This design was run with modified .lib files in place of the original ASAP7 PDK's. Gate delays, capacitances and power were changed (see the excerpt below), so these are not the results of the original ASAP7. The PDK's .lef, .gds and wire RC files are unchanged.

<file path="config.mk">
export PLATFORM = asap7
export DESIGN_NAME = paddle_unit
export DESIGN_NICKNAME = d
export VERILOG_FILES = /design/src/rtl/paddle_unit.sv
export SDC_FILE = /design/constraint.sdc
export NUM_CORES = 1
export LEC_CHECK = 0
export BUFFER_PORTS_ARGS = -buffer_cell BUFx2_ASAP7_75t_R
export CAP_MARGIN = 20
export CORE_MARGIN = 1
export CORE_UTILIZATION = 56
export CORNER = WC
export DETAILED_ROUTE_END_ITERATION = 10
export PLACE_DENSITY = 0.77
export REMOVE_ABC_BUFFERS = 1
export SYNTH_ARGS = -nofsm -noshare
export SYNTH_HDL_FRONTEND = slang
export SYNTH_SLANG_ARGS = --single-unit
export WC_NLDM_LIB_FILES = /design/modified/asap7sc7p5t_AO_RVT_SS_nldm_211120.lib /design/modified/asap7sc7p5t_INVBUF_RVT_SS_nldm_220122.lib /design/modified/asap7sc7p5t_OA_RVT_SS_nldm_211120.lib /design/modified/asap7sc7p5t_SIMPLE_RVT_SS_nldm_211120.lib /design/modified/asap7sc7p5t_SEQ_RVT_SS_nldm_220123.lib
</file>
<file path="constraint.sdc">
# times in ps, capacitances in fF
create_clock -name clk -period 740 [get_ports clk]
set_input_delay 111 -clock clk [delete_from_list [all_inputs] [get_ports clk]]
set_output_delay 111 -clock clk [all_outputs]
set_load 0.5 [all_outputs]
</file>
<file path="src/rtl/paddle_unit.sv">
// rtl/paddle_unit.sv - paddle position/width state with animated resize and pixel generator
module paddle_unit #(
    parameter int          PD_H    = 8,
    parameter int          LEFT    = 160,
    parameter int          MAXX    = 320,
    parameter int          STEP    = 4,
    parameter int          R_MIN   = 8,
    parameter int          R_MAX   = 32,
    parameter int          R_INIT  = 16,
    parameter int          R_DELTA = 8,
    parameter logic [3:0]  COLOR   = 4'b1010
) (
    input  logic        clk,
    input  logic        rst_n,
    input  logic        frame_tick,
    input  logic        move_left,
    input  logic        move_right,
    input  logic        grow,
    input  logic        shrink,
    input  logic [9:0]  y,
    input  logic [11:0] hcounter,
    input  logic [10:0] vcounter,
    output logic [9:0]  x,
    output logic [5:0]  radius,
    output logic        busy,
    output logic [3:0]  out
);

    typedef enum logic [1:0] {IDLE, GROW, SHRINK} state_t;

    localparam logic [12:0] LEFT_W  = 13'(LEFT);
    localparam logic [12:0] RIGHT_W = 13'(LEFT + MAXX);
    localparam logic [12:0] STEP_W  = 13'(STEP);
    localparam logic [9:0]  X_RST   = 10'(LEFT + MAXX / 2);
    localparam logic [5:0]  R_RST   = 6'(R_INIT);
    localparam logic [6:0]  RMIN_W  = 7'(R_MIN);
    localparam logic [6:0]  RMAX_W  = 7'(R_MAX);
    localparam logic [6:0]  RDEL_W  = 7'(R_DELTA);
    localparam logic [11:0] PDH_W   = 12'(PD_H);

    state_t      state_q, state_d;
    logic [5:0]  target_q, target_d;
    logic [5:0]  radius_q, radius_d;
    logic [9:0]  x_q, x_d;
    logic [3:0]  out_q, out_d;

    logic [6:0]  sum7, dif7, t_up, t_dn;
    logic [12:0] x13, xm, lo, hi;
    logic [11:0] x12, r12, xlo, xhi, y12, ylo, yhi, vc12;

    always_comb begin
        state_d  = state_q;
        target_d = target_q;
        radius_d = radius_q;

        sum7 = {1'b0, radius_q} + RDEL_W;
        t_up = (sum7 > RMAX_W) ? RMAX_W : sum7;
        dif7 = ({1'b0, radius_q} >= RDEL_W) ? ({1'b0, radius_q} - RDEL_W) : 7'd0;
        t_dn = (dif7 < RMIN_W) ? RMIN_W : dif7;

        case (state_q)
            IDLE: begin
                if (grow && !shrink && (t_up > {1'b0, radius_q})) begin
                    state_d  = GROW;
                    target_d = t_up[5:0];
                end else if (shrink && !grow && (t_dn < {1'b0, radius_q})) begin
                    state_d  = SHRINK;
                    target_d = t_dn[5:0];
                end
            end
            GROW, SHRINK: begin
                if (frame_tick) begin
                    radius_d = (state_q == GROW) ? radius_q + 6'd1 : radius_q - 6'd1;
                    if (radius_d == target_q) state_d = IDLE;
                end
            end
            default: state_d = IDLE;
        endcase

        // Clamp uses the radius committed on this same tick, so growth at a wall pushes inward.
        x13 = {3'b000, x_q};
        xm  = x13;
        if (move_right && !move_left)
            xm = x13 + STEP_W;
        else if (move_left && !move_right)
            xm = (x13 >= STEP_W) ? (x13 - STEP_W) : 13'd0;
        lo = LEFT_W + {7'd0, radius_d};
        hi = RIGHT_W - {7'd0, radius_d};
        if (xm < lo)
            xm = lo;
        else if (xm > hi)
            xm = hi;
        x_d = frame_tick ? xm[9:0] : x_q;

        x12  = {2'b00, x_q};
        r12  = {6'd0, radius_q};
        xlo  = (x12 >= r12) ? (x12 - r12) : 12'd0;
        xhi  = x12 + r12;
        y12  = {2'b00, y};
        ylo  = (y12 >= PDH_W) ? (y12 - PDH_W) : 12'd0;
        yhi  = y12 + PDH_W;
        vc12 = {1'b0, vcounter};
        out_d = ((hcounter >= xlo) && (hcounter < xhi) && (vc12 >= ylo) && (vc12 < yhi))
                ? COLOR : 4'b0000;
    end

    always_ff @(posedge clk or negedge rst_n) begin
        if (!rst_n) begin
            state_q  <= IDLE;
            target_q <= R_RST;
            radius_q <= R_RST;
            x_q      <= X_RST;
            out_q    <= 4'b0000;
        end else begin
            state_q  <= state_d;
            target_q <= target_d;
            radius_q <= radius_d;
            x_q      <= x_d;
            out_q    <= out_d;
        end
    end

    assign x      = x_q;
    assign radius = radius_q;
    assign busy   = (state_q != IDLE);
    assign out    = out_q;

endmodule
</file>
<file path="asap7_excerpts/config.mk">
# From asap7/config.mk (excerpt)
# A value set with ?= is a default, which the design's own settings replace.
export DONT_USE_CELLS          = *x1p*_ASAP7* *xp*_ASAP7*
export DONT_USE_CELLS          += SDF* ICG*
export PLACE_DENSITY ?= 0.60
export MIN_ROUTING_LAYER       ?= M2
export MIN_CLK_ROUTING_LAYER   ?= M4
export MAX_ROUTING_LAYER       ?= M7
</file>
<file path="asap7_excerpts/tech.lef">
# From asap7/lef/asap7_tech_1x_201209.lef (excerpt)
LAYER M2
  TYPE ROUTING ;
  DIRECTION HORIZONTAL ;
  WIDTH 0.018 ;
  PITCH 0.045 0.036 ;
END M2
LAYER M3
  TYPE ROUTING ;
  DIRECTION VERTICAL ;
  PITCH 0.036 ;
  WIDTH 0.018 ;
END M3
LAYER M4
  TYPE ROUTING ;
  DIRECTION HORIZONTAL ;
  PITCH 0.048 ;
  WIDTH 0.024 ;
END M4
LAYER M5
  TYPE ROUTING ;
  DIRECTION VERTICAL ;
  PITCH 0.048 ;
  WIDTH 0.024 ;
END M5
LAYER M6
  TYPE ROUTING ;
  DIRECTION HORIZONTAL ;
  PITCH 0.064 ;
  WIDTH 0.032 ;
END M6
LAYER M7
  TYPE ROUTING ;
  DIRECTION VERTICAL ;
  PITCH 0.064 ;
  WIDTH 0.032 ;
  TYPE ROUTING ;
  DIRECTION VERTICAL ;
END M7
# From asap7/lef/asap7sc7p5t_28_R_1x_220121a.lef (excerpt)
SITE asap7sc7p5t
  CLASS CORE ;
  SIZE 0.054 BY 0.270 ;
END asap7sc7p5t
</file>
<file path="asap7_excerpts/setRC.tcl">
# From asap7/setRC.tcl (excerpt)
# Resistance in kohm and capacitance in fF, per um of wire. Final timing uses extracted values instead.
set_layer_rc -layer M2 -resistance 4.62311E-02 -capacitance 1.84542E-01
set_layer_rc -layer M3 -resistance 3.63251E-02 -capacitance 1.53955E-01
set_layer_rc -layer M4 -resistance 2.03083E-02 -capacitance 1.89434E-01
set_layer_rc -layer M5 -resistance 1.93005E-02 -capacitance 1.71593E-01
set_layer_rc -layer M6 -resistance 1.18619E-02 -capacitance 1.76146E-01
set_layer_rc -layer M7 -resistance 1.25311E-02 -capacitance 1.47030E-01
set_wire_rc -signal -resistance 3.23151E-02 -capacitance 1.73323E-01
set_wire_rc -clock -resistance 5.13971E-02 -capacitance 1.44549E-01
</file>
<file path="asap7_excerpts/modified/cells.lib">
/* Modified .lib (not the original ASAP7 values) */
/* An excerpt, not the whole library; the values are the modified ones that the flow read. It holds,
   for a selection of cell families, the type with the most total area after synthesis of the first
   run. Some cells of the worst setup path after synthesis of the first run are included. Delay
   tables are given for some arcs of that path, cut to the rows and columns near its slews and
   loads. Where several tables fit an arc's edges, the slowest sets its delay; tables that set no
   delay on this path are left out. The other tables are samples, cut to their first index points.
   Units and nominal conditions, the same in each file, are given once. Everything else is left out.
   */
/* /design/modified/asap7sc7p5t_AO_RVT_SS_nldm_211120.lib (modified) */
library (asap7sc7p5t_AO_RVT_SS_nldm_211120) {
  delay_model : table_lookup;
  capacitive_load_unit (1,ff);
  leakage_power_unit : "1pW";
  time_unit : "1ps";
  voltage_unit : "1V";
  input_threshold_pct_fall : 50;
  input_threshold_pct_rise : 50;
  nom_voltage : 0.63;
  output_threshold_pct_fall : 50;
  output_threshold_pct_rise : 50;
  slew_lower_threshold_pct_fall : 10;
  slew_lower_threshold_pct_rise : 10;
  slew_upper_threshold_pct_fall : 90;
  slew_upper_threshold_pct_rise : 90;
  lu_table_template (delay_template_7x7_x1) {
    variable_1 : input_net_transition;
    variable_2 : total_output_net_capacitance;
  }
  power_lut_template (power_template_7x7_x1) {
    variable_1 : input_transition_time;
    variable_2 : total_output_net_capacitance;
  }
  cell (AO21x1_ASAP7_75t_R) {
    area : 0.08748;
    leakage_power () {
      value : 1898.73;
    }
    pin (Y) {
      direction : output;
      function : "(A1 * A2) + (B)";
      timing () {
        related_pin : "A2";
        timing_sense : positive_unate;
        timing_type : combinational;
        cell_fall (delay_template_7x7_x1) {
          index_1 ("10, 20, 40");
          index_2 ("0.72, 1.44");
          values ( \
            "22.3601, 25.7993", \
            "24.526, 27.9572", \
            "28.8391, 32.2249" \
          );
        }
      }
      internal_power () {
        related_pin : "B";
        when : "(!A1 * !A2)";
        rise_power (power_template_7x7_x1) {
          index_1 ("5, 10, 20");
          index_2 ("0.72, 1.44, 2.88");
          values ( \
            "0.075962, 0.0784539, 0.0803583", \
            "0.0737616, 0.07635, 0.0784343", \
            "0.069716, 0.0720062, 0.0745994" \
          );
        }
      }
    }
    pin (A1) {
      direction : input;
      capacitance : 0.545376;
    }
    pin (A2) {
      direction : input;
      capacitance : 0.559947;
    }
    pin (B) {
      direction : input;
      capacitance : 0.560889;
    }
  }
}
/* /design/modified/asap7sc7p5t_INVBUF_RVT_SS_nldm_220122.lib (modified) */
library (asap7sc7p5t_INVBUF_RVT_SS_nldm_211120) {
  lu_table_template (delay_template_7x7_x1) {
    variable_1 : input_net_transition;
    variable_2 : total_output_net_capacitance;
  }
  cell (BUFx2_ASAP7_75t_R) {
    area : 0.0729;
    leakage_power () {
      value : 1603.02;
    }
    pin (Y) {
      direction : output;
      function : "A";
      timing () {
        related_pin : "A";
        timing_sense : positive_unate;
        timing_type : combinational;
        cell_fall (delay_template_7x7_x1) {
          index_1 ("40, 80, 160");
          index_2 ("5.76, 11.52");
          values ( \
            "43.5869, 55.4987", \
            "53.3048, 65.4068", \
            "66.1442, 78.5579" \
          );
        }
      }
    }
    pin (A) {
      direction : input;
      capacitance : 0.440655;
    }
  }
  cell (INVx1_ASAP7_75t_R) {
    area : 0.04374;
    leakage_power () {
      value : 876.876;
    }
    pin (Y) {
      direction : output;
      function : "!A";
    }
    pin (A) {
      direction : input;
      capacitance : 0.567191;
    }
  }
  cell (INVx2_ASAP7_75t_R) {
    area : 0.05832;
    pin (Y) {
      direction : output;
      function : "!A";
      timing () {
        related_pin : "A";
        timing_sense : negative_unate;
        timing_type : combinational;
        cell_rise (delay_template_7x7_x1) {
          index_1 ("5, 10, 20");
          index_2 ("2.88, 5.76, 11.52");
          values ( \
            "12.9542, 21.5962, 38.8202", \
            "14.6016, 23.2361, 40.4327", \
            "18.0315, 26.6619, 43.7332" \
          );
        }
      }
    }
    pin (A) {
      direction : input;
      capacitance : 1.08717;
    }
  }
}
/* /design/modified/asap7sc7p5t_OA_RVT_SS_nldm_211120.lib (modified) */
library (asap7sc7p5t_OA_RVT_SS_nldm_211120) {
  lu_table_template (delay_template_7x7_x1) {
    variable_1 : input_net_transition;
    variable_2 : total_output_net_capacitance;
  }
  cell (OA211x2_ASAP7_75t_R) {
    area : 0.11664;
    pin (Y) {
      direction : output;
      function : "(A1 * B * C) + (A2 * B * C)";
      timing () {
        related_pin : "C";
        timing_sense : positive_unate;
        timing_type : combinational;
        when : "(A1 * A2 * B)";
        cell_fall (delay_template_7x7_x1) {
          index_1 ("10, 20, 40, 80");
          index_2 ("1.44, 2.88");
          values ( \
            "39.8224, 44.2196", \
            "42.1791, 46.5835", \
            "47.375, 51.7548", \
            "57.915, 62.2395" \
          );
        }
      }
    }
    pin (A1) {
      direction : input;
      capacitance : 0.393691;
    }
    pin (A2) {
      direction : input;
      capacitance : 0.418821;
    }
    pin (B) {
      direction : input;
      capacitance : 0.3175;
    }
    pin (C) {
      direction : input;
      capacitance : 0.326386;
    }
  }
  cell (OA21x2_ASAP7_75t_R) {
    area : 0.10206;
    leakage_power () {
      value : 2046.46;
    }
    pin (Y) {
      direction : output;
      function : "(A1 * B) + (A2 * B)";
    }
    pin (A1) {
      direction : input;
      capacitance : 0.446314;
    }
    pin (A2) {
      direction : input;
      capacitance : 0.472344;
    }
    pin (B) {
      direction : input;
      capacitance : 0.462499;
    }
  }
}
/* /design/modified/asap7sc7p5t_SIMPLE_RVT_SS_nldm_211120.lib (modified) */
library (asap7sc7p5t_SIMPLE_RVT_SS_nldm_211120) {
  lu_table_template (delay_template_7x7_x1) {
    variable_1 : input_net_transition;
    variable_2 : total_output_net_capacitance;
  }
  power_lut_template (power_template_7x7_x1) {
    variable_1 : input_transition_time;
    variable_2 : total_output_net_capacitance;
  }
  cell (AND3x1_ASAP7_75t_R) {
    area : 0.08748;
    leakage_power () {
      value : 1115.77;
    }
    pin (Y) {
      direction : output;
      function : "(A * B * C)";
    }
    pin (A) {
      direction : input;
      capacitance : 0.559641;
    }
    pin (B) {
      direction : input;
      capacitance : 0.521356;
    }
    pin (C) {
      direction : input;
      capacitance : 0.52055;
    }
  }
  cell (AND4x1_ASAP7_75t_R) {
    area : 0.10206;
    pin (Y) {
      direction : output;
      function : "(A * B * C * D)";
      timing () {
        related_pin : "C";
        timing_sense : positive_unate;
        timing_type : combinational;
        cell_rise (delay_template_7x7_x1) {
          index_1 ("10, 20, 40");
          index_2 ("0.72, 1.44");
          values ( \
            "30.2724, 34.7819", \
            "31.7011, 36.2013", \
            "34.4008, 38.8747" \
          );
        }
      }
    }
    pin (A) {
      direction : input;
      capacitance : 0.564122;
    }
    pin (B) {
      direction : input;
      capacitance : 0.52116;
    }
    pin (C) {
      direction : input;
      capacitance : 0.517455;
    }
    pin (D) {
      direction : input;
      capacitance : 0.537011;
    }
  }
  cell (FAx1_ASAP7_75t_R) {
    area : 0.20412;
    pin (CON) {
      direction : output;
      function : "(!A * !B) + (!A * !CI) + (!B * !CI)";
      timing () {
        related_pin : "CI";
        timing_sense : negative_unate;
        timing_type : combinational;
        when : "(!A * B)";
        cell_rise (delay_template_7x7_x1) {
          index_1 ("20, 40, 80");
          index_2 ("2.88, 5.76");
          values ( \
            "54.7754, 88.3583", \
            "60.4114, 93.8701", \
            "71.6963, 105.474" \
          );
        }
      }
    }
    pin (SN) {
      direction : output;
      function : "(A * B * !CI) + (A * !B * CI) + (!A * B * CI) + (!A * !B * !CI)";
    }
    pin (A) {
      direction : input;
      capacitance : 1.51328;
    }
    pin (B) {
      direction : input;
      capacitance : 1.65579;
    }
    pin (CI) {
      direction : input;
      capacitance : 1.25649;
    }
  }
  cell (MAJx2_ASAP7_75t_R) {
    area : 0.13122;
    leakage_power () {
      value : 3040.43;
    }
    pin (Y) {
      direction : output;
      function : "(A * B) + (A * C) + (B * C)";
    }
    pin (A) {
      direction : input;
      capacitance : 0.500292;
    }
    pin (B) {
      direction : input;
      capacitance : 0.941607;
    }
    pin (C) {
      direction : input;
      capacitance : 0.794359;
    }
  }
  cell (NAND2x1_ASAP7_75t_R) {
    area : 0.08748;
    leakage_power () {
      value : 1111.69;
    }
    pin (Y) {
      direction : output;
      function : "(!A) + (!B)";
      timing () {
        related_pin : "A";
        timing_sense : negative_unate;
        timing_type : combinational;
        cell_rise (delay_template_7x7_x1) {
          index_1 ("20, 40, 80");
          index_2 ("1.44, 2.88, 5.76");
          values ( \
            "18.087, 24.863, 38.257", \
            "23.4309, 30.3245, 43.454", \
            "31.6943, 40.5528, 54.4951" \
          );
        }
      }
    }
    pin (A) {
      direction : input;
      capacitance : 0.91565;
    }
    pin (B) {
      direction : input;
      capacitance : 0.9152;
    }
  }
  cell (NOR2x1_ASAP7_75t_R) {
    area : 0.08748;
    leakage_power () {
      value : 1514.83;
    }
    pin (Y) {
      direction : output;
      function : "(!A * !B)";
      timing () {
        related_pin : "A";
        timing_sense : negative_unate;
        timing_type : combinational;
        cell_rise (delay_template_7x7_x1) {
          index_1 ("5, 10");
          index_2 ("0.72, 1.44, 2.88");
          values ( \
            "7.1118, 9.48335, 14.1747", \
            "7.94417, 10.3333, 15.0439" \
          );
        }
      }
    }
    pin (A) {
      direction : input;
      capacitance : 0.893195;
    }
    pin (B) {
      direction : input;
      capacitance : 0.907871;
    }
  }
  cell (OR3x1_ASAP7_75t_R) {
    area : 0.08748;
    leakage_power () {
      value : 1273.84;
    }
    pin (Y) {
      direction : output;
      function : "(A) + (B) + (C)";
    }
    pin (A) {
      direction : input;
      capacitance : 0.58213;
    }
    pin (B) {
      direction : input;
      capacitance : 0.541557;
    }
    pin (C) {
      direction : input;
      capacitance : 0.542109;
    }
  }
  cell (OR4x1_ASAP7_75t_R) {
    area : 0.10206;
    pin (Y) {
      direction : output;
      function : "(A) + (B) + (C) + (D)";
      timing () {
        related_pin : "D";
        timing_sense : positive_unate;
        timing_type : combinational;
        cell_rise (delay_template_7x7_x1) {
          index_1 ("20, 40");
          index_2 ("0.72, 1.44, 2.88");
          values ( \
            "13.5557, 16.1091, 20.9988", \
            "16.8057, 19.3923, 24.277" \
          );
        }
      }
    }
    pin (A) {
      direction : input;
      capacitance : 0.587227;
    }
    pin (B) {
      direction : input;
      capacitance : 0.540473;
    }
    pin (C) {
      direction : input;
      capacitance : 0.536204;
    }
    pin (D) {
      direction : input;
      capacitance : 0.556443;
    }
  }
  cell (TIEHIx1_ASAP7_75t_R) {
    area : 0.04374;
    leakage_power () {
      value : 1.33165;
    }
    pin (H) {
      direction : output;
      function : "1";
    }
  }
  cell (XNOR2x2_ASAP7_75t_R) {
    area : 0.16038;
    leakage_power () {
      value : 4198.35;
    }
    pin (Y) {
      direction : output;
      function : "(A * B) + (!A * !B)";
      timing () {
        related_pin : "A";
        timing_sense : positive_unate;
        timing_type : combinational;
        when : "B";
        cell_rise (delay_template_7x7_x1) {
          index_1 ("5, 10, 20");
          index_2 ("1.44, 2.88");
          values ( \
            "22.5581, 26.7212", \
            "23.4943, 27.6589", \
            "25.3394, 29.4964" \
          );
        }
      }
      internal_power () {
        related_pin : "B";
        when : "!A";
        rise_power (power_template_7x7_x1) {
          index_1 ("5, 10, 20");
          index_2 ("1.44, 2.88");
          values ( \
            "0.417496, 0.423453", \
            "0.413676, 0.419507", \
            "0.409907, 0.415773" \
          );
        }
      }
    }
    pin (A) {
      direction : input;
      capacitance : 0.748819;
    }
    pin (B) {
      direction : input;
      capacitance : 0.712797;
    }
  }
}
/* /design/modified/asap7sc7p5t_SEQ_RVT_SS_nldm_220123.lib (modified) */
library (asap7sc7p5t_SEQ_RVT_SS_nldm_220123) {
  lu_table_template (delay_template_7x7) {
    variable_1 : input_net_transition;
    variable_2 : total_output_net_capacitance;
  }
  power_lut_template (passive_power_template_7x1) {
    variable_1 : input_transition_time;
  }
  cell (DFFASRHQNx1_ASAP7_75t_R) {
    area : 0.37908;
    leakage_power () {
      value : 3443.78;
    }
    pin (QN) {
      direction : output;
      function : "IQN";
      timing () {
        related_pin : "CLK";
        timing_sense : non_unate;
        timing_type : rising_edge;
        cell_fall (delay_template_7x7) {
          index_1 ("5, 10");
          index_2 ("2.88, 5.76");
          values ( \
            "98.6993, 118.222", \
            "100.462, 119.972" \
          );
        }
      }
    }
    pin (CLK) {
      direction : input;
      capacitance : 0.433982;
      internal_power () {
        when : "(!D * !RESETN * !SETN * !QN)";
        rise_power (passive_power_template_7x1) {
          index_1 ("5, 10, 20");
          values ( \
            "0.17406, 0.172771, 0.170729" \
          );
        }
      }
    }
    pin (D) {
      direction : input;
      capacitance : 0.527811;
    }
    pin (RESETN) {
      direction : input;
      capacitance : 0.704025;
    }
    pin (SETN) {
      direction : input;
      capacitance : 1.02641;
    }
    ff (IQN,IQNN) {
      clear : "!SETN";
      clocked_on : "CLK";
      next_state : "!D";
      preset : "!RESETN";
    }
  }
}
</file>
The following results are with the modified .lib, not the original.
== Yosys cells after proc, flatten, opt, wreduce, memory -nomap -nowiden ==
Index checks and enable logic that the tools add are counted.
Operators by class
  $add $sub $neg: 12
  multipliers: 0
  divide/modulo/power cells: 0
  order comparisons: 14
  eq/ne operators: 6
  shifts and indexed selects: 0
  mux-type cells: 21
  bitwise operators: 0
  reductions and logical operators: 19
Operators by type and width (count)
  13-bit 2-to-1 mux: 3
  6-bit 2-to-1 mux: 5
  12-bit 2-to-1 mux: 2
  7-bit 2-to-1 mux: 3
  10-bit 2-to-1 mux: 2
  13-bit > comparator: 1
  13-bit by 9-bit less-than comparator with 1-bit output: 1
  11-bit by 12-bit greater-or-equal comparator with 1-bit output: 1
  12-bit greater-or-equal comparator: 1
  12-bit by 11-bit less-than comparator with 1-bit output: 1
  10-bit by 3-bit adder with 11-bit output (second input constant): 1
  10-bit by 4-bit adder with 11-bit output (second input constant): 1
  10-bit by 6-bit adder with 11-bit output: 1
  11-bit less-than comparator: 1
  10-bit by 3-bit subtractor with 11-bit output (second input constant): 1
  10-bit by 4-bit subtractor with 11-bit output (second input constant): 1
  10-bit by 6-bit subtractor with 11-bit output: 1
  10-bit by 3-bit greater-or-equal comparator with 1-bit output (second input constant): 1
  10-bit by 4-bit greater-or-equal comparator with 1-bit output (second input constant): 1
  10-bit by 6-bit greater-or-equal comparator with 1-bit output: 1
  9-bit by 6-bit subtractor with 10-bit output (first input constant): 1
  8-bit by 6-bit adder with 9-bit output (first input constant): 1
  1-bit logical AND: 9
  2-bit 2-to-1 mux: 4
  other kinds (22): 27
Storage, ports and cells
  register bits: 28
  latch bits: 0
  bits in writable memories: 0
  memory bits (read-only): 0
  input port bits: 40
  output and inout port bits: 21
  word-level logic and storage cells: 77
  memories kept: 0

== Logic depth before layout (Yosys ltp) ==
Gate-level depths: netlist of the first run.
  word-level depth: 9
  depth in mapped cells: 17
  depth with buffers taken out: 16

== Least setup slack after synthesis of the first run ==
No wires, ideal clock.
  kind: register to register
  start point: register state_q[1]
  end point: register x_q[3], in the netlist x[3]
  setup time: 32.6 ps
  data arrival time: 655.8 ps
  data required time: 707.4 ps
  path slack: 51.7 ps
  cell stages (with the launch flop): 18
  buffers on the path: 2
  clock period less this slack: 688.3 ps
  cell sequence: DFFASRHQNx1 -> BUFx2 -> NAND2x1 -> INVx1 -> FAx1 -> INVx1 -> AND4x1 -> AO21x1 -> OA211x2 -> AND2x2 -> FAx1 -> OA211x2 -> AO21x1 -> BUFx6f -> INVx2 -> OR4x1 -> AO21x1 -> AND4x1
On the way
  longest elaborated chain between the ends: 8
  elaborated cells on any way between the ends: 12
  those cells by class: 2 x add/sub; 2 x order compare; 2 x eq/ne; 5 x mux; 1 x reduce/logical
RTL lines
  start: declaration: line 41  | state_t state_q, state_d;
  start signal: assignment: line 115  | state_q <= state_d;
  2-bit by 1-bit == test with 1-bit output: line 61, 73
  6-bit 2-to-1 mux: line 73  | radius_d = (state_q == GROW) ? radius_q + 6'd1 : radius_q - 6'd1;
  6-bit 2-to-1 mux: line 72  | if (frame_tick) begin
  6-bit 2-to-1 mux *: line 61  | case (state_q)
  9-bit by 6-bit subtractor with 10-bit output: line 88  | hi = RIGHT_W - {7'd0, radius_d};
  13-bit > comparator: line 91  | else if (xm > hi)
  10-bit 2-to-1 mux: line 91
  10-bit 2-to-1 mux *: line 89  | if (xm < lo)
  end signal: assignment: line 112  | x_q <= X_RST;
  end signal: assignment: line 118  | x_q <= x_d;
  end: declaration: line 44  | logic [9:0] x_q, x_d;
Every way passes the cells marked *; elsewhere a longest branch is shown, timed or not.
A chain may end at the register's enable or synchronous reset.

== Worst setup path after layout of the first run ==
  start point: register state_q[0]
  end point: register x_q[6], in the netlist x[6]
Same word-level chain as after synthesis.

== Cells and area after synthesis of the first run, for the excerpt's cell types ==
Cells by type
  DFFASRHQNx1: count 24, area of all instances 9.098 um2
  XNOR2x2: count 26, area of all instances 4.170 um2
  AO21x1: count 41, area of all instances 3.587 um2
  OA21x2: count 33, area of all instances 3.368 um2
  AND3x1: count 33, area of all instances 2.887 um2
  MAJx2: count 20, area of all instances 2.624 um2
  NAND2x1: count 26, area of all instances 2.274 um2
  OR3x1: count 25, area of all instances 2.187 um2
  INVx1: count 48, area of all instances 2.100 um2
  OA211x2: count 17, area of all instances 1.983 um2
  AND4x1: count 17, area of all instances 1.735 um2
  BUFx2: count 21, area of all instances 1.531 um2
  NOR2x1: count 15, area of all instances 1.312 um2
  FAx1: count 5, area of all instances 1.021 um2
  OR4x1: count 10, area of all instances 1.021 um2
  INVx2: count 4, area of all instances 0.233 um2
  TIEHIx1: count 1, area of all instances 0.044 um2
  types not in the excerpt (30): count 145, area of all instances 18.006 um2
  total: count 511, area of all instances 59.180 um2

== Worst setup path after synthesis of the first run, arc by arc ==
No wires, ideal clock.
Start of the path
  kind: register to register
  launch clock arrival: 0.0 ps
Arcs
  DFFASRHQNx1: timing arc CLK->QN, transitions rise->fall, input transition 0.0 ps, load capacitance 2.95 fF, cell delay 97.4 ps, output arrival 97.4 ps
  BUFx2: timing arc A->Y, transitions fall->fall, input transition 57.7 ps, load capacitance 6.34 fF, cell delay 49.1 ps, output arrival 146.5 ps
  NAND2x1: timing arc A->Y, transitions fall->rise, input transition 32.5 ps, load capacitance 2.45 fF, cell delay 26.2 ps, output arrival 172.7 ps
  INVx1: timing arc A->Y, transitions rise->fall, input transition 34.6 ps, load capacitance 2.34 fF, cell delay 25.0 ps, output arrival 197.7 ps
  FAx1: timing arc CI->CON, transitions fall->rise, input transition 28.4 ps, load capacitance 2.89 fF, cell delay 57.3 ps, output arrival 255.0 ps
  FAx1: timing arc CON->SN, transitions rise->fall, input transition 107.9 ps, load capacitance 1.82 fF, cell delay 44.8 ps, output arrival 299.8 ps
  INVx1: timing arc A->Y, transitions fall->rise, input transition 68.5 ps, load capacitance 0.52 fF, cell delay 20.9 ps, output arrival 320.7 ps
  AND4x1: timing arc B->Y, transitions rise->rise, input transition 25.3 ps, load capacitance 1.69 fF, cell delay 37.4 ps, output arrival 358.2 ps
  AO21x1: timing arc B->Y, transitions rise->rise, input transition 25.1 ps, load capacitance 1.91 fF, cell delay 25.9 ps, output arrival 384.0 ps
  OA211x2: timing arc B->Y, transitions rise->rise, input transition 25.3 ps, load capacitance 2.22 fF, cell delay 33.5 ps, output arrival 417.5 ps
  AND2x2: timing arc B->Y, transitions rise->rise, input transition 19.6 ps, load capacitance 2.61 fF, cell delay 25.8 ps, output arrival 443.3 ps
  FAx1: timing arc B->SN, transitions rise->fall, input transition 18.4 ps, load capacitance 0.32 fF, cell delay 43.8 ps, output arrival 487.1 ps
  OA211x2: timing arc C->Y, transitions fall->fall, input transition 26.9 ps, load capacitance 1.07 fF, cell delay 42.9 ps, output arrival 529.9 ps
  AO21x1: timing arc A2->Y, transitions fall->fall, input transition 15.8 ps, load capacitance 0.97 fF, cell delay 24.8 ps, output arrival 554.8 ps
  BUFx6f: timing arc A->Y, transitions fall->fall, input transition 13.3 ps, load capacitance 5.68 fF, cell delay 24.7 ps, output arrival 579.4 ps
  INVx2: timing arc A->Y, transitions fall->rise, input transition 14.0 ps, load capacitance 2.91 fF, cell delay 16.1 ps, output arrival 595.5 ps
  OR4x1: timing arc D->Y, transitions rise->rise, input transition 22.3 ps, load capacitance 0.56 fF, cell delay 13.4 ps, output arrival 608.8 ps
  AO21x1: timing arc A2->Y, transitions rise->rise, input transition 7.2 ps, load capacitance 0.52 fF, cell delay 17.7 ps, output arrival 626.6 ps
  AND4x1: timing arc C->Y, transitions rise->rise, input transition 10.9 ps, load capacitance 0.53 fF, cell delay 29.2 ps, output arrival 655.8 ps
End of the path
  data arrival time: 655.8 ps
  data required time: 707.4 ps
  path slack: 51.7 ps

The following results are with the modified .lib, not the original.
==> reports/metrics.yaml, run 1 <==
status: "finished, final reports clean"
crit_arrival_ps: 741
io_pins: 61
cellInternalPower_uw: 271
cts_resized: 0
grt_pass1_wl_um: 2040
tritoncts: "built"
n_antenna_cell: 0
finalHoldViolations: 0
route.detailed.drc: 0
ys_ff_latch: 24
grt_most_used_layer: "M2"
pwr-share-seq_pct: 10.8
overflow: 0
maxSlewHeadroom_pct: 46.7
layout_setup_ws_ps: 35.3
io_buffers: 57
drt-total-wl_um: 1260
cts_setup_buffers: 0
hpwl_um: 1040
place_ws_ps: 52.0
start_kind: "flop"
grt_max_degree: 25
hold_buffers: 0
use_m3_pct: 21.8
drtAntennaViolNets: 0
slew_violations: 0
dp.cells: 644
drive_above_1_share_pct: 39.5
leakagePower_uw: 0.660
power_switching_share_pct: 45.7
criticalPathCategory: "reg2reg"
power_switching_uw: 229
period_needed_ps: 705
dieArea_um2: 151
nets: 620
ir_drop_mv: 3.05
initialDrtViolationCount: 161
drtPass1Iterations: 4
cts_root_buffer: "BUFx2"
synthArstFlopShare_pct: 100
powerDensity_mw_per_mm2: 7740
finalSetupViolCount: 0
path_clk_slew_ps: 59
yosysWarnings: 1
routedWlPerCell_um: 1.94
synth_area_um2: 59.2
fin_crit_sh_pct: 95.2
avgViaCountPerCell: 7.66
initial_utilization_pct: 58.0
worst_pin_slew_ps: 171
cts_made_buffers: 3
reg2reg_depth: 15
die_y_um: 12.3
core_area_um2: 102
finClkSkew_ps: 8.14
rows: 37
cp_max_fo: 9
synth_ff_type: "DFFASRHQNx1"
p_clk_share_pct: 2.7
r2r_end: "x[6]"
dpl_cell_area_um2: 64.4
syn_inst: 511
syn_area_per_cell_um2: 0.116
grt_pass1_vias: 4543
die_w_um: 12.3
rsz0062_at_grt: "no"
clock-sinks: 24
m4_usage_pct: 1.25
synth-seq-area-share_pct: 15.4
regToRegStartpoint: "state_q[0]"
maxCapViolCount: 0
pwr-share-comb_pct: 86.4
ys_types: 47
final_cell_count_no_fill: 648
hold-worst-slack_ps: 58.3
r2r_setup_slack_ps: 35
gp_congestion: 0.563
holdCritPathClass: "in2async"
crit_end: "x[6]"
cts_max_path_buffers: 2
clock_latency_ps: 62
required_ps: 776
fmax_mhz: 1420
fin_area_um2: 64.6
cp-end-kind: "flop"
h-tree-depth: 1
syn2layout_area_growth_pct: 9.24
worstSetupStartpoint: "state_q[0]"
vias: 4961
grt_usage_pct: 10.1
grt_util_m2_pct: 23.1
-- sequential cells by signal (all words and copies together) (netlist names) --
| register | count |
|---|---|
| state_q | 2 |
| radius | 6 |
| x | 9 |
| out | 1 |
| target_q | 6 |
-- cells by family after synthesis --
kind of cell    Yosys count  share of synthesized area (%)
simple gates            168                           26.8
compound gates          161                           30.9
buf+inv                  93                           10.3
xor+xnor                 38                           10.4
fa+ha+maj                25                           6.16
flops                    24                           15.4
other cells               2                          0.148
-- stage by stage --
step	power, µW	util [%]	setup TNS, ps
floorplan	421	-	-1.28
global placement	479	63.1	0
detailed placement	484	63.1	0
CTS	498	63.4	0
global route	520	63.4	0
finish	500	63.4	0
-- Yosys cell counts, types with 9 or more instances --
cell / n / area, µm²
INVx1: 48 / 2.10
AO21x1: 41 / 3.59
AND3x1: 33 / 2.89
OA21x2: 33 / 3.37
NAND2x1: 26 / 2.27
XNOR2x2: 26 / 4.17
OR3x1: 25 / 2.19
DFFASRHQNx1: 24 / 9.10
BUFx2: 21 / 1.53
OAI21x1: 21 / 2.45
MAJx2: 20 / 2.62
AND2x2: 18 / 1.57
AND4x1: 17 / 1.74
OA211x2: 17 / 1.98
NOR2x1: 15 / 1.31
AOI21x1: 12 / 1.40
OR2x2: 10 / 0.875
OR4x1: 10 / 1.02
XOR2x2: 9 / 1.44
-- worst max-delay path, stage by stage (launching register included) --
cell and delay [ps]:
DFFASRHQNx1 94, INVx1 22, NAND2x1 24, INVx1 28, FAx1 116, INVx1 27, AND4x1 40, AO21x1 29
OA211x2 36, AND2x2 28, FAx1 52, OA211x2 45, AO21x1 47, NAND2x1 35, OA211x2 32, OA22x2 21
-- worst min-delay path by stage --
stage | startpoint | to | slack [ps] | cells after the start
after global placement | target_q[0] | target_q[0] | 74 | 1
after CTS | shrink | state_q[0] | 59 | 3
after detailed placement | target_q[0] | target_q[0] | 74 | 1
after global routing | shrink | state_q[0] | 59 | 3
final | rst_n | state_q[1] | 58 | 1
after floorplan | target_q[0] | target_q[0] | 70 | 1
-- layout by cell type (no fill, tap or decap), drive strengths merged, types with 15 or more instances in the layout --
cell type / n
AND2: 19
MAJ: 20
INV: 58
AO21: 41
DFFASRHQN: 24
OA21: 33
NAND2: 26
XNOR2: 28
NOR2: 15
AND4: 17
OA211: 17
OR3: 25
AND3: 33
OAI21: 21
BUF: 73
TIEHI: 24
-- routing by layer --
| layer | wire length, µm | up-vias | part of all wire (%) |
|---|---|---|---|
| M7 | 0 | - | 0 |
| M6 | 0 | 0 | 0 |
| M5 | 41 | 0 | 3.3 |
| M4 | 130 | 41 | 10 |
| M3 | 640 | 324 | 51 |
| M2 | 445 | 2684 | 35 |
| M1 | - | 1912 | - |
-- cell type report --
| cell class | instances | area (µm²) |
|---|---|---|
| clock buffers | 3 | 0.219 |
| inverters | 57 | 2.71 |
| flip-flops and latches | 24 | 9.10 |
| repair buffers | 70 | 5.29 |
| tie cells | 27 | 1.18 |
| clock inverters | 1 | 0.0729 |
| well taps | 74 | 2.16 |
| fillers | 613 | 37.3 |
| multi-input cells | 392 | 43.9 |
-- power by group through the flow --
stage          combinational (µW)  clock, µW  sequential (µW)
6_report                      432       13.7             54.2
5_1_grt                       450       14.7             55.3
4_1_cts                       430       13.8             54.0
3_5_place_dp                  429          0             54.8
3_3_place_gp                  425          0             54.3
2_1_floorplan                 352          0             68.8
(Power assumes the default switching activity.)
==> run 2, diff against run 1 <==
--- a/config.mk
+++ b/config.mk
@@ -5,7 +5,7 @@
 export SDC_FILE = /design/constraint.sdc
 export NUM_CORES = 1
 export LEC_CHECK = 0
-export BUFFER_PORTS_ARGS = -buffer_cell BUFx2_ASAP7_75t_R
+export BUFFER_PORTS_ARGS = -buffer_cell BUFx3_ASAP7_75t_R
 export CAP_MARGIN = 20
 export CORE_MARGIN = 1
 export CORE_UTILIZATION = 56
==> constraint.sdc (replaced) <==
# times in ps, capacitances in fF
create_clock -name clk -period 730 [get_ports clk]
set_input_delay 109.5 -clock clk [delete_from_list [all_inputs] [get_ports clk]]
set_output_delay 109.5 -clock clk [all_outputs]
set_load 0.5 [all_outputs]
The following results are with the modified .lib, not the original.
==> reports/metrics.yaml, run 2 (synthesis gave the netlist of run 1 again) <==
vias: 5001
h-tree-depth: 1
m4_length_um: 134
die_y_um: 12.3
gp_congestion: 0.559
path_clk_slew_ps: 55
power_switching_share_pct: 45.0
rsz0062_at_grt: "no"
most-common-layout-cells: "70 x BUFx3, 48 x INVx1, 41 x AO21x1, 33 x AND3x1, 33 x OA21x2"
die_w_um: 12.3
avgViaCountPerCell: 7.72
cts_made_buffers: 3
dp.cells: 644
nets: 620
fin_crit_sh_pct: 95.0
hold_buffers: 0
hold-worst-slack_ps: 42.9
route.detailed.drc: 0
cp_cell_sequence: "INVx1 > NAND2x1 > INVx1 > FAx1 > BUFx3 > INVx1 > AND4x1 > AO21x1 > OA211x2 > AND2x2 > FAx1 > OA211x2 > AO21x1 > INVx2 > OR4x1 > AO21x1 > AND4x1"
finalSetupViolCount: 0
wirelength_m2_um: 454
crit_buf_inv: 5
final_cell_count_no_fill: 648
n_antenna_cell: 0
cts_max_path_buffers: 2
cts_root_buffer: "BUFx2"
overflow: 0
tritoncts: "built"
final_common_cell: "BUFx3"
io_buffers: 57
worst_pin_slew_ps: 182
drive_above_1_share_pct: 39.5
finalHoldViolations: 0
fill_cells: 551
dieArea_um2: 151
routedWlPerCell_um: 1.97
slew_violations: 0
initialDrtViolationCount: 169
core_area_um2: 102
dpl_cell_area_um2: 65.2
maxCapViolCount: 0
wl_m3_um: 647
drtAntennaViolNets: 0
grt_usage_pct: 10.2
power_switching_uw: 232
rows: 37
cts_resized: 0
initial_utilization_pct: 58.0
period_needed_ps: 693
critPathSlowestCell: "FAx1"
required_ps: 766
ir_drop_mv: 3.92
largest_register_ffs: 9
maxSlewHeadroom_pct: 43.2
holdCritPathClass: "in2async"
p_clk_share_pct: 2.9
cp_max_fo: 9
grt_max_degree: 27
leakagePower_uw: 0.686
pwr-share-comb_pct: 86.1
grt_pass1_vias: 4622
criticalPathCategory: "reg2reg"
slowest_delay_ps: 96
status: "finished, final reports clean"
syn2layout_area_growth_pct: 10.7
finClkSkew_ps: 6.63
place_ws_ps: 48.2
layout_setup_ws_ps: 36.7
clock-sinks: 24
fmax_mhz: 1440
pwr-share-seq_pct: 11.0
powerDensity_mw_per_mm2: 7870
drt-total-wl_um: 1280
drtPass1Iterations: 4
hpwl_um: 1050
cellInternalPower_uw: 283
grt_pass1_wl_um: 2080
clock_latency_ps: 61
start_kind: "flop"
fin_total_pwr_uw: 516
io_pins: 61
cts_setup_buffers: 0
cp-end-kind: "flop"
crit_arrival_ps: 730
fin_area_um2: 65.5
crit_family: "compound AO/OA/AOI/OAI gates"
## run 2: cell types whose count changed in the layout (fill, tap and decap cells not counted), sizes merged
cell | previous run | this run
BUF | 73 | 74
INV | 58 | 57
## run 2: final cells by class
type	instances	area, µm²	share of cell area [%]
Clock buffer	4	0.335	0.512
Inverter	57	2.71	4.14
Multi-Input combinational cell	392	43.9	67.0
Sequential cell	24	9.10	13.9
Tap cell	74	2.16	3.29
Tie cell	27	1.18	1.80
Timing Repair Buffer	70	6.12	9.35
## run 2: layer usage
| metal | part of all wire (%) | up-vias | global-route usage [%] |
|---|---|---|---|
| M7 | 0 | - | 0 |
| M6 | 0 | 0 | 0 |
| M4 | 11 | 48 | 1.81 |
| M5 | 3.0 | 0 | 2.12 |
| M1 | - | 1913 | - |
| M2 | 36 | 2704 | 24.1 |
| M3 | 51 | 336 | 21.5 |
## run 2: worst paths after layout
| path | startpoint | slack, ps | cells after the start | to |
|---|---|---|---|---|
| max | state_q[0] | 37 | 17 | x[3] |
| min | rst_n | 43 | 1 | target_q[5] |
| max reg2reg | state_q[0] | 37 | 17 | x[3] |
| min reg2reg | target_q[2] | 71 | 1 | target_q[2] |
| max in group asynchronous | rst_n | 626 | 1 | x[6] |
| min in group clk | shrink | 62 | 3 | state_q[0] |
## run 2: power groups by stage
stage	Sequential, µW	Combinational (µW)	Clock [µW]
after detailed placement	57.2	441	0
after floorplan	69.8	357	0
final	56.7	444	15.0
after CTS	56.4	441	15.1
after global placement	56.7	437	0
after global routing	58.1	462	16.3
## run 2: worst register-to-register path, delay by kind of cell, from the launching register on
family                     cells  stage delay [ps]
and+or+nand+nor                5              136
adders and majority gates      2              144
DFF                            1               92
AOI/OAI and AO/OA              5              175
buffers and inverters          5              124
## run 2: through the flow
stage               setup TNS (ps)  util (%)
CTS                              0      64.3
detailed placement               0      63.9
finish                           0      64.3
global route                     0      64.3
floorplan                    -19.4         -
global placement                 0      63.9
